**config.mk**
```make
export PLATFORM = ihp-sg13g2
export DESIGN_NAME = perceptron_train_ctrl
export DESIGN_NICKNAME = d
export VERILOG_FILES = /design/src/rtl/perceptron_pkg.sv /design/src/rtl/perceptron_seq_counter.sv /design/src/rtl/perceptron_train_ctrl.sv
export SDC_FILE = /design/constraint.sdc
export NUM_CORES = 1
export LEC_CHECK = 0
export BUFFER_PORTS_ARGS = -buffer_cell sg13g2_buf_4
export CAP_MARGIN = 20
export CORE_MARGIN = 20
export CORE_UTILIZATION = 55
export DETAILED_ROUTE_END_ITERATION = 7
export GPL_TIMING_DRIVEN = 0
export PLACE_DENSITY = 0.91
export SKIP_LAST_GASP = 1
export SYNTH_ARGS = -nofsm -noshare
export SYNTH_HDL_FRONTEND = slang
export SYNTH_SLANG_ARGS = --single-unit
```
**constraint.sdc**
```tcl
create_clock -name clk -period 1.8 [get_ports clk]
set_input_delay 0.09 -clock clk [delete_from_list [all_inputs] [get_ports clk]]
set_output_delay 0.09 -clock clk [all_outputs]
set_load 0.005 [all_outputs]
```
**src/rtl/perceptron_pkg.sv**
```systemverilog
// Shared types and defaults for the perceptron training controller.
// EPOCH_LIMIT_EN (optional) enables the epoch limit in perceptron_seq_counter.
package perceptron_pkg;

    typedef enum logic [2:0] {
        IDLE,
        INIT,
        FETCH,
        COMPUTE,
        CHECK,
        UPDATE,
        NEXT,
        DONE
    } state_t;

    localparam int DEF_N_FEAT  = 2;
    localparam int DEF_CNT_W   = 16;
    localparam int DEF_EPOCH_W = 8;

    // w_sel must also address the bias slot, which sits one past the last weight
    function automatic int selWidth(input int nFeat);
        return $clog2(nFeat + 1);
    endfunction

endpackage

```
**src/rtl/perceptron_seq_counter.sv**
```systemverilog
// Sample index / epoch counters with epoch-end detect and, when EPOCH_LIMIT_EN
// is defined, an epoch-limit compare (otherwise limitHit is tied low).
module perceptron_seq_counter
    import perceptron_pkg::*;
#(
    parameter int CNT_W   = DEF_CNT_W,
    parameter int EPOCH_W = DEF_EPOCH_W
) (
    input  logic               clk,
    input  logic               rst,
    input  logic               clear,
    input  logic               advance,
    input  logic [CNT_W-1:0]   nSamples,
    input  logic [EPOCH_W-1:0] maxEpochs,
    output logic [CNT_W-1:0]   sampleIdx,
    output logic [EPOCH_W-1:0] epochCnt,
    output logic               epochEnd,
    output logic               limitHit
);

    logic [CNT_W-1:0]   nReg;
    logic [EPOCH_W-1:0] epochInc;

    assign epochInc = (epochCnt == '1) ? epochCnt : epochCnt + EPOCH_W'(1);
    assign epochEnd = (sampleIdx == nReg - CNT_W'(1));

    always_ff @(posedge clk) begin
        if (rst) begin
            sampleIdx <= '0;
            epochCnt  <= '0;
            nReg      <= '0;
        end else if (clear) begin
            sampleIdx <= '0;
            epochCnt  <= '0;
            nReg      <= nSamples;
        end else if (advance) begin
            if (epochEnd) begin
                sampleIdx <= '0;
                epochCnt  <= epochInc;
            end else begin
                sampleIdx <= sampleIdx + CNT_W'(1);
            end
        end
    end

`ifdef EPOCH_LIMIT_EN
    logic [EPOCH_W-1:0] maxReg;

    always_ff @(posedge clk) begin
        if (rst) begin
            maxReg <= '0;
        end else if (clear) begin
            maxReg <= maxEpochs;
        end
    end

    // A limit of zero means training may run for any number of epochs
    assign limitHit = (maxReg != '0) && (epochInc == maxReg);
`else
    logic unusedMaxEpochs;
    assign unusedMaxEpochs = ^maxEpochs;
    assign limitHit        = 1'b0;
`endif

endmodule

```
**src/rtl/perceptron_train_ctrl.sv**
```systemverilog
// Control FSM for the perceptron training datapath: sample handshake, serial
// weight/bias update sequencing and epoch control. Optional macro: EPOCH_LIMIT_EN.
module perceptron_train_ctrl
    import perceptron_pkg::*;
#(
    parameter int N_FEAT  = DEF_N_FEAT,
    parameter int CNT_W   = DEF_CNT_W,
    parameter int EPOCH_W = DEF_EPOCH_W,
    parameter int SEL_W   = selWidth(N_FEAT)
) (
    input  logic               clk,
    input  logic               rst,
    input  logic               start,
    input  logic [CNT_W-1:0]   n_samples,
    input  logic [EPOCH_W-1:0] max_epochs,
    input  logic               sample_valid,
    output logic               sample_ready,
    input  logic               eq_flag,
    output logic               ld_x,
    output logic               ld_t,
    output logic               ld_yin,
    output logic               init_w,
    output logic               init_b,
    output logic [N_FEAT-1:0]  ld_w,
    output logic               ld_b,
    output logic [SEL_W-1:0]   w_sel,
    output logic               busy,
    output logic               done,
    output logic               converged,
    output logic [EPOCH_W-1:0] epoch_cnt,
    output logic [CNT_W-1:0]   sample_idx
);

    state_t             state;
    state_t             stateNext;
    logic               clean;
    logic [SEL_W-1:0]   kIdx;
    logic               cntClear;
    logic               cntAdvance;
    logic               epochEnd;
    logic               limitHit;

    perceptron_seq_counter #(
        .CNT_W   (CNT_W),
        .EPOCH_W (EPOCH_W)
    ) seqCounter (
        .clk       (clk),
        .rst       (rst),
        .clear     (cntClear),
        .advance   (cntAdvance),
        .nSamples  (n_samples),
        .maxEpochs (max_epochs),
        .sampleIdx (sample_idx),
        .epochCnt  (epoch_cnt),
        .epochEnd  (epochEnd),
        .limitHit  (limitHit)
    );

    // clean tracks whether the current epoch has needed any weight update
    always_ff @(posedge clk) begin
        if (rst) begin
            state     <= IDLE;
            clean     <= 1'b0;
            kIdx      <= '0;
            converged <= 1'b0;
        end else begin
            state <= stateNext;
            case (state)
                IDLE: if (start) converged <= 1'b0;
                INIT: begin
                    clean <= 1'b1;
                    kIdx  <= '0;
                    if (n_samples == '0) converged <= 1'b1;
                end
                CHECK: if (!eq_flag) begin
                    clean <= 1'b0;
                    kIdx  <= '0;
                end
                UPDATE: kIdx <= kIdx + SEL_W'(1);
                NEXT: if (epochEnd) begin
                    if (clean) converged <= 1'b1;
                    else       clean     <= 1'b1;
                end
                default: ;
            endcase
        end
    end

    always_comb begin
        stateNext    = state;
        sample_ready = 1'b0;
        ld_x         = 1'b0;
        ld_t         = 1'b0;
        ld_yin       = 1'b0;
        init_w       = 1'b0;
        init_b       = 1'b0;
        ld_w         = '0;
        ld_b         = 1'b0;
        w_sel        = '0;
        done         = 1'b0;
        cntClear     = 1'b0;
        cntAdvance   = 1'b0;
        case (state)
            IDLE: if (start) stateNext = INIT;
            INIT: begin
                init_w    = 1'b1;
                init_b    = 1'b1;
                cntClear  = 1'b1;
                stateNext = (n_samples == '0) ? DONE : FETCH;
            end
            FETCH: begin
                sample_ready = 1'b1;
                ld_x         = sample_valid;
                ld_t         = sample_valid;
                if (sample_valid) stateNext = COMPUTE;
            end
            COMPUTE: begin
                ld_yin    = 1'b1;
                stateNext = CHECK;
            end
            CHECK: stateNext = eq_flag ? NEXT : UPDATE;
            // One element per cycle: weights 0..N_FEAT-1, then the bias slot
            UPDATE: begin
                w_sel = kIdx;
                for (int i = 0; i < N_FEAT; i++) begin
                    ld_w[i] = (kIdx == SEL_W'(i));
                end
                if (kIdx == SEL_W'(N_FEAT)) begin
                    ld_b      = 1'b1;
                    stateNext = NEXT;
                end
            end
            NEXT: begin
                cntAdvance = 1'b1;
                if (epochEnd && (clean || limitHit)) stateNext = DONE;
                else                                  stateNext = FETCH;
            end
            DONE: begin
                done      = 1'b1;
                stateNext = IDLE;
            end
            default: stateNext = IDLE;
        endcase
    end

    assign busy = (state != IDLE);

endmodule

```
==> results of run 1 <==
## metrics by stage
| stage | utilization (%) | area [µm²] |
|---|---|---|
| global route | 78.0 | 6830 |
| global placement | 72.2 | 6320 |
| CTS | 75.0 | 6570 |
| detailed placement | 73.1 | 6400 |
| floorplan | - | 5490 |
| finish | 78.0 | 6830 |
## worst paths after layout
kind,cells past startpoint,end,slack (ns),start
worst min register to register,2,seqCounter.nReg[15],0.32,seqCounter.nReg[15]
worst max register to register,10,seqCounter.epochCnt[2],0.04,seqCounter.nReg[0]
worst min-delay path,3,seqCounter.nReg[14],0.03,n_samples[14]
worst max-delay path,10,seqCounter.epochCnt[2],0.04,seqCounter.nReg[0]
## worst reg2reg max path, stage delays in order (launching register included)
cell and delay, ns:
dfrbpq_2 0.20, nor4_2 0.20, and4_2 0.26, mux2_2 0.20, a22oi_1 0.09, nand4_1 0.14
buf_4 0.13, buf_8 0.08, buf_8 0.07, or3_2 0.16, a21oi_2 0.08
## Yosys cell counts, drive strengths merged
cell	n	area, µm²
nand4	8	87.1
nor2	35	254
a22oi	5	54.2
nand2	51	374
xor2	17	247
nand2b	3	27.2
mux2	4	76.2
and2	6	54.4
buf	14	127
nand3	12	109
o21ai	14	127
and4	5	74.4
or4	1	14.5
xnor2	12	174
nand3b	5	63.5
and3	7	88.9
nor4	8	98.0
or2	5	47.2
a21oi	31	281
a221oi	2	29.0
or3	7	98.0
nor2b	10	90.7
nor3	13	118
a21o	4	52.6
inv	15	81.6
dfrbpq	47	2300
tiehi	1	7.26
## state kept, by name, indices dropped and copies added (netlist names)
register              flops
converged                 1
seqCounter.epochCnt       8
state                     3
seqCounter.nReg          16
kIdx                      2
seqCounter.sampleIdx     16
clean                     1
## power by group
group / internal (mW) / switching, mW
sequential: 1.48 / 0.0388
combinational: 0.214 / 0.238
clock: 0.185 / 0.224
total: 1.88 / 0.501
## final cells by class
cell class / count / area (µm²)
Multi-Input combinational cell: 265 / 2700
Sequential cell: 47 / 2310
Fill cell: 379 / 1920
Timing Repair Buffer: 81 / 1120
Tie cell: 47 / 341
Buffer: 14 / 143
Clock buffer: 9 / 131
Inverter: 15 / 85.3
Clock inverter: 1 / 5.44
## logic make-up (layout without fill, tap and decap cells)
logic type      after synthesis  after routing  synth area share (%)
compound gates               56             56                  10.5
xor+xnor                     29             29                  8.16
simple gates                176            176                  31.0
flops                        47             47                  44.6
mux                           4              4                  1.48
other cells                   1             47                 0.141
buf+inv                      29            120                  4.05
## metal layers
metal | global-route usage, % | vias to the layer above
Metal5 | 0 | -
Metal4 | 0.541 | 0
Metal3 | 11.6 | 120
Metal2 | 20.1 | 1229
Metal1 | - | 1435
## timing repair
item	CTS	global route
pin swaps	2	12
gates resized for setup	6	27
endpoints found under the hold margin	0	1
cloned	0	0
hold buffers	0	1
setup buffers	2	10
endpoints found under the setup margin	20	24
==> results.cfg, run 1 <==
[pwr]
power_density_nw_per_um2 = 348
ir_worst_vdd_v = 0.00399
leakagePower_nw = 167
power.total_mw = 2.38

[sta]
finalHoldViolations = 0
clock.fmax_ghz = 0.569
maxSlewViolCount = 0
fin_crit_ns = 1.76
skew_ns = 0.00603
setup_viol = 0
worstMarginPinSlew_ns = 0.324
max-slew-margin-rel_pct = 87.1
fin_ws_ns = 0.0424
grt_setup_unrepaired = true
finalSetupTns_ns = 0
drv_fanout = 0
period_share_pct = 97.6
whs_ns = 0.0264

[place]
place_inst = 456
post-dp-hpwl_um = 8490
gp_congestion = 0.555
port_buffers = 57
dp_worst_setup_slack_ns = -0.179

[hold_path]
min-delay-path-class = input pin to flip-flop

[setup_path]
crit_slowest_cell = and4_2
crit_path_cell_trace = nor4_2, and4_2, mux2_2, a22oi_1, nand4_1, buf_4, buf_8, buf_8, or3_2, a21oi_2
path_max_fanout = 4
critPathBufInv = 3
path_delay_family = simple AND/OR/NAND/NOR gates
critPathMaxStageDelay_ns = 0.26
worstPathRequired_ns = 1.90
path_common_cell = buf_8
cp-start-kind = flip-flop
arrival_ns = 1.85
cp-end-kind = flip-flop
setup.worst_path.class = flip-flop to flip-flop

[floorplanning]
rows = 24
core_area_um2 = 8750
dieArea_um2 = 18700
die_w_um = 137
tap_cells = 0
initial_core_util_pct = 58.9
die_h_um = 137
io_pins = 67

[clock_tree]
cts.clk_slew.worst_paths_ns = 0.05
cts.sink_count = 47
cts_max_path_buffers = 2
cts_buffers = 9
htreeDepth = 3
clkLatencyLatePin_ns = 0.24
cts_tree = built
cts_root_buf = buf_4

[status]
status = finished clean

[cells_and_area]
n_antenna_cell = 0
syn_to_final_growth_pct = 32.4
layout.cells.non_filler = 479
final_cell_mix = 69 x buf_4, 50 x nand2_1, 47 x tiehi
drive_gt1_share_pct = 21.9
nets = 509
final_common_cell = buf_4

[global_route]
gr-usage-all-layers_pct = 7.77
overflow = 0
grt_pass1_vias = 2617
grt_pass1_wl_um = 16600
grt_max_degree = 9
antenna_found_initial = 0

[detailed_routing]
viasPerCell = 5.81
post-route-drc-count = 0
drt-initial-drc-count = 177
drtAntennaViolNets = 0
wl_metal4_um = 746
drt-wirelength-per-cell_um = 23.6
drt-metal2-wl_um = 5980
wl_metal3_um = 4550
top_layer = Metal4
vias = 2784
dr.pass1.iters = 4
finalWirelength_um = 11300

[flow_run]
maxCapViolations = 0

[logic_synthesis]
synth_warnings = 1
seq_area_frac_synth_pct = 44.6
netlist_area_um2 = 5160
ys_seq_elements = 47
yosys.cell_types.count = 37
syn_inst = 342
synth.avg_cell_area_um2 = 15.1
Note: power is estimated with default switching activity, not from simulation.
==> run 2, diff against run 1 <==
Settings changed: PLACE_DENSITY 0.91 to 0.89, SKIP_CTS_REPAIR_TIMING set to 1.
==> results.cfg, run 2 (same netlist as run 1, synthesis figures left out) <==
[setup_path]
setup.worst_path.class = flip-flop to flip-flop
r2r-end = seqCounter.epochCnt[6]
cp-end-kind = flip-flop
arrival_ns = 1.86
reg2reg_depth = 9
worstPathRequired_ns = 1.89
cp-start-kind = flip-flop
ff2ff_setup_slack_ns = 0.02
path_max_fanout = 5
reg2reg_from = seqCounter.nReg[0]

[pwr]
leakagePower_nw = 168
power_density_nw_per_um2 = 355
ir_worst_vdd_v = 0.00687
power.total_mw = 2.37

[sta]
fin_crit_ns = 1.78
worstMarginPinSlew_ns = 0.296
grt_setup_unrepaired = true
drv_fanout = 0
clock.fmax_ghz = 0.563
fin_ws_ns = 0.0234
maxSlewViolCount = 0
skew_ns = 0.00600
max-slew-margin-rel_pct = 88.2
finalHoldViolations = 0
finalSetupTns_ns = 0
period_share_pct = 98.7
setup_viol = 0

[cells_and_area]
reg_top3 = seqCounter.nReg: 16 flops, seqCounter.sampleIdx: 16 flops, seqCounter.epochCnt: 8 flops
n_fill_cell = 398
regArea_um2 = 2310
multi_input_area_um2 = 2670
n_antenna_cell = 0
final_cell_mix = 69 x buf_4, 50 x nand2_1, 47 x tiehi
nets = 504
syn_to_final_growth_pct = 29.4
drive_gt1_share_pct = 20.7
final_common_cell = buf_4

[clock_tree]
cts_max_path_buffers = 2
cts_root_buf = buf_4
cts.sink_count = 47
cts_tree = built
htreeDepth = 3
cts_buffers = 9
cts.clk_slew.worst_paths_ns = 0.05
clkLatencyLatePin_ns = 0.22

[place]
gp_congestion = 0.533
port_buffers = 57
post-dp-hpwl_um = 8380
dp_worst_setup_slack_ns = -0.141

[global_route]
grt_pass1_vias = 2589
grt_pass1_wl_um = 16500
gr-usage-all-layers_pct = 7.63
antenna_found_initial = 0
grt_max_degree = 9
overflow = 0

[floorplanning]
io_pins = 67
die_w_um = 137
rows = 24
core_area_um2 = 8750
die_h_um = 137
tap_cells = 0
dieArea_um2 = 18700
initial_core_util_pct = 58.9

[flow_run]
maxCapViolations = 0

[detailed_routing]
drt-wirelength-per-cell_um = 22.5
wl_metal4_um = 369
drt-initial-drc-count = 204
dr.pass1.iters = 4
vias = 2712
drt-metal2-wl_um = 5930
viasPerCell = 5.72
finalWirelength_um = 10700
drtAntennaViolNets = 0
wl_metal3_um = 4310
post-route-drc-count = 0

[status]
status = finished clean

[hold_path]
whs_endpoint = seqCounter.nReg[6]
hold_path.startpoint = n_samples[6]
min_path_cells = 3
min-delay-path-class = input pin to flip-flop
[run 2: metal layers]
| layer | share of wire [%] | up-vias | track usage, % |
|---|---|---|---|
| Metal5 | 0.45 | - | 0 |
| Metal3 | 40 | 69 | 11.0 |
| Metal4 | 3.5 | 3 | 0 |
| Metal1 | - | 1422 | - |
| Metal2 | 56 | 1218 | 20.7 |
[run 2: worst max-delay path, cell delays in order, from the launching register on]
cell and delay [ns]:
dfrbpq_2 0.21, nor4_2 0.23, buf_1 0.13, buf_1 0.08, and2_1 0.09, nand4_1 0.10
a22oi_1 0.16, nand4_1 0.25, or4_1 0.25, a221oi_1 0.14
[run 2: cell type report]
type,count,share of cell area (%)
clock inverters,1,0.0816
inverters,15,1.28
flip-flops and latches,47,34.7
tie cells,47,5.11
plain buffers,14,1.93
repair buffers,76,15.0
multi-input cells,265,40.0
clock buffers,9,1.96
[run 2: power by group]
part           internal (mW)  total [mW]  switching [mW]
Clock                  0.186       0.406           0.220
Combinational          0.208       0.444           0.236
Sequential              1.48        1.52          0.0386
Total                   1.87        2.37           0.495
[run 2: through the flow]
stage	area, µm²	hold WS [ns]	instances	utilization, %
2_1_floorplan	5490	0.196	388	-
3_3_place_gp	6320	0.266	445	72.2
3_5_place_dp	6400	0.265	456	73.1
4_1_cts	6540	0.0159	466	74.7
5_1_grt	6670	0.0108	474	76.2
6_report	6670	0.0332	474	76.2
[run 2: worst max path at each step]
stage | depth (start not counted) | to | start | slack, ns
floorplan | 9 | state[0] | seqCounter.nReg[1] | 0.22
finish | 9 | seqCounter.epochCnt[6] | seqCounter.nReg[0] | 0.02
global route | 12 | state[2] | seqCounter.nReg[0] | -0.06
global placement | 9 | converged | seqCounter.nReg[1] | 0.05
CTS | 10 | converged | seqCounter.nReg[1] | -0.16
detailed placement | 10 | converged | seqCounter.nReg[1] | -0.14
==> run 3, diff against run 2 <==
Settings changed: CELL_PAD_IN_SITES_DETAIL_PLACEMENT set to 1, CELL_PAD_IN_SITES_GLOBAL_PLACEMENT set to 2, CORE_UTILIZATION 55 to 36, CTS_BUF_LIST set to sg13g2_buf_4, PLACE_DENSITY 0.89 to 0.91.
==> results.cfg, run 3 (same netlist as run 1, synthesis figures left out) <==
[status]
status = finished clean

[floorplanning]
rows = 30
dieArea_um2 = 25500
core_area_um2 = 13600
die_h_um = 160
initial_core_util_pct = 38.1
tap_cells = 0
io_pins = 67
die_w_um = 160

[place]
port_buffers = 57
dpl_cell_area_um2 = 6400
post-dp-hpwl_um = 9320
place_inst = 456
gp_congestion = 0.510

[setup_path]
cp-start-kind = flip-flop
critPathBufInv = 3
cp-end-kind = flip-flop
setup.worst_path.class = flip-flop to flip-flop
path_max_fanout = 8
path_delay_family = simple AND/OR/NAND/NOR gates
critPathMaxStageDelay_ns = 0.27
crit_path_cell_trace = nor4_2, and4_2, mux2_2, a22oi_1, nand4_1, buf_4, buf_8, buf_16, or2_2, a21oi_1
arrival_ns = 1.88
worstPathRequired_ns = 1.91
crit_slowest_cell = and4_2

[clock_tree]
cts_root_buf = buf_4
cts_max_path_buffers = 2
cts_buffers = 9
cts_tree = built
cts.sink_count = 47
cts.clk_slew.worst_paths_ns = 0.05
htreeDepth = 3
clkLatencyLatePin_ns = 0.23

[sta]
drv_fanout = 0
maxSlewViolCount = 0
finalSetupTns_ns = 0
clock.fmax_ghz = 0.564
skew_ns = 0.00514
max-slew-margin-rel_pct = 89.8
finalHoldViolations = 0
setup_viol = 0
grt_setup_unrepaired = true
period_share_pct = 98.5
whs_ns = 0.0288
worstMarginPinSlew_ns = 0.255
fin_crit_ns = 1.77

[global_route]
grt_pass1_vias = 2825
grt_max_degree = 9
gr-usage-all-layers_pct = 6.16
antenna_found_initial = 0
grt_pass1_wl_um = 18200
overflow = 0

[flow_run]
maxCapViolations = 0

[detailed_routing]
viasPerCell = 5.54
drt-metal2-wl_um = 6640
finalWirelength_um = 11700
post-route-drc-count = 0
wl_metal3_um = 4900
drt-wirelength-per-cell_um = 24.7
vias = 2628
wl_metal4_um = 160
dr.pass1.iters = 4
drt-initial-drc-count = 97
drtAntennaViolNets = 0

[cells_and_area]
drive_gt1_share_pct = 20.5
n_antenna_cell = 0
syn_to_final_growth_pct = 29.8
layout.cells.non_filler = 474
final_area_um2 = 6690
final_cell_mix = 69 x buf_4, 50 x nand2_1, 47 x tiehi
finish.utilization_pct = 49.4
nets = 504
final_common_cell = buf_4
n_fill_cell = 977
reg_top3 = seqCounter.nReg: 16 flops, seqCounter.sampleIdx: 16 flops, seqCounter.epochCnt: 8 flops

[pwr]
power_density_nw_per_um2 = 354
share_comb_of_total_power_pct = 18.5
ir_worst_vdd_v = 0.00404
p_int_mw = 1.86
pwr-share-seq_pct = 63.9
power.net_switching_mw = 0.505
p_sw_share_pct = 21.3
p_clk_share_pct = 17.6
leakagePower_nw = 413

[hold_path]
min-delay-path-class = input pin to flip-flop
## run 3: final cells by class
| class | count | area, µm² | area share, % |
|---|---|---|---|
| timing repair buffer | 77 | 1030 | 15.3 |
| clock buffer | 9 | 131 | 1.95 |
| clock inverter | 1 | 5.44 | 0.0813 |
| inverter | 15 | 85.3 | 1.27 |
| multi-input combinational | 265 | 2670 | 39.9 |
| tie | 47 | 341 | 5.10 |
| buffer | 13 | 120 | 1.79 |
| sequential | 47 | 2310 | 34.6 |
## run 3: power groups by stage
stage	Clock, mW	Sequential (mW)	Combinational (mW)
after global placement	0	1.53	0.391
after floorplan	0	1.52	0.272
after detailed placement	0	1.53	0.416
after global routing	0.471	1.52	0.487
final	0.416	1.51	0.440
after CTS	0.438	1.51	0.418
## run 3: tightest hold or removal path, cell delays in order
cell     delay (ns)
buf_4          0.06
nand2_1        0.03
a21oi_1        0.05
## run 3: metal layers
layer	share of wire (%)	global-route usage [%]
Metal2	57	16.2
Metal3	42	9.29
Metal4	1.4	0
Metal5	0	0
## run 3: metrics by stage
step           setup slack, ns  total power [mW]
2_1_floorplan            0.219              1.79
3_3_place_gp           -0.0302              1.92
3_5_place_dp            -0.203              1.95
4_1_cts                 -0.222              2.37
5_1_grt                -0.0544              2.47
6_report                0.0276              2.37
## run 3: worst paths after layout
kind                                          start             endpoint  slack, ns  depth (start not counted)
worst max register to register   seqCounter.nReg[0]             state[0]       0.03                         10
worst min register to register  seqCounter.nReg[11]  seqCounter.nReg[11]       0.33                          2
worst min-delay path                  n_samples[13]  seqCounter.nReg[13]       0.03                          3
worst max-delay path             seqCounter.nReg[0]             state[0]       0.03                         10
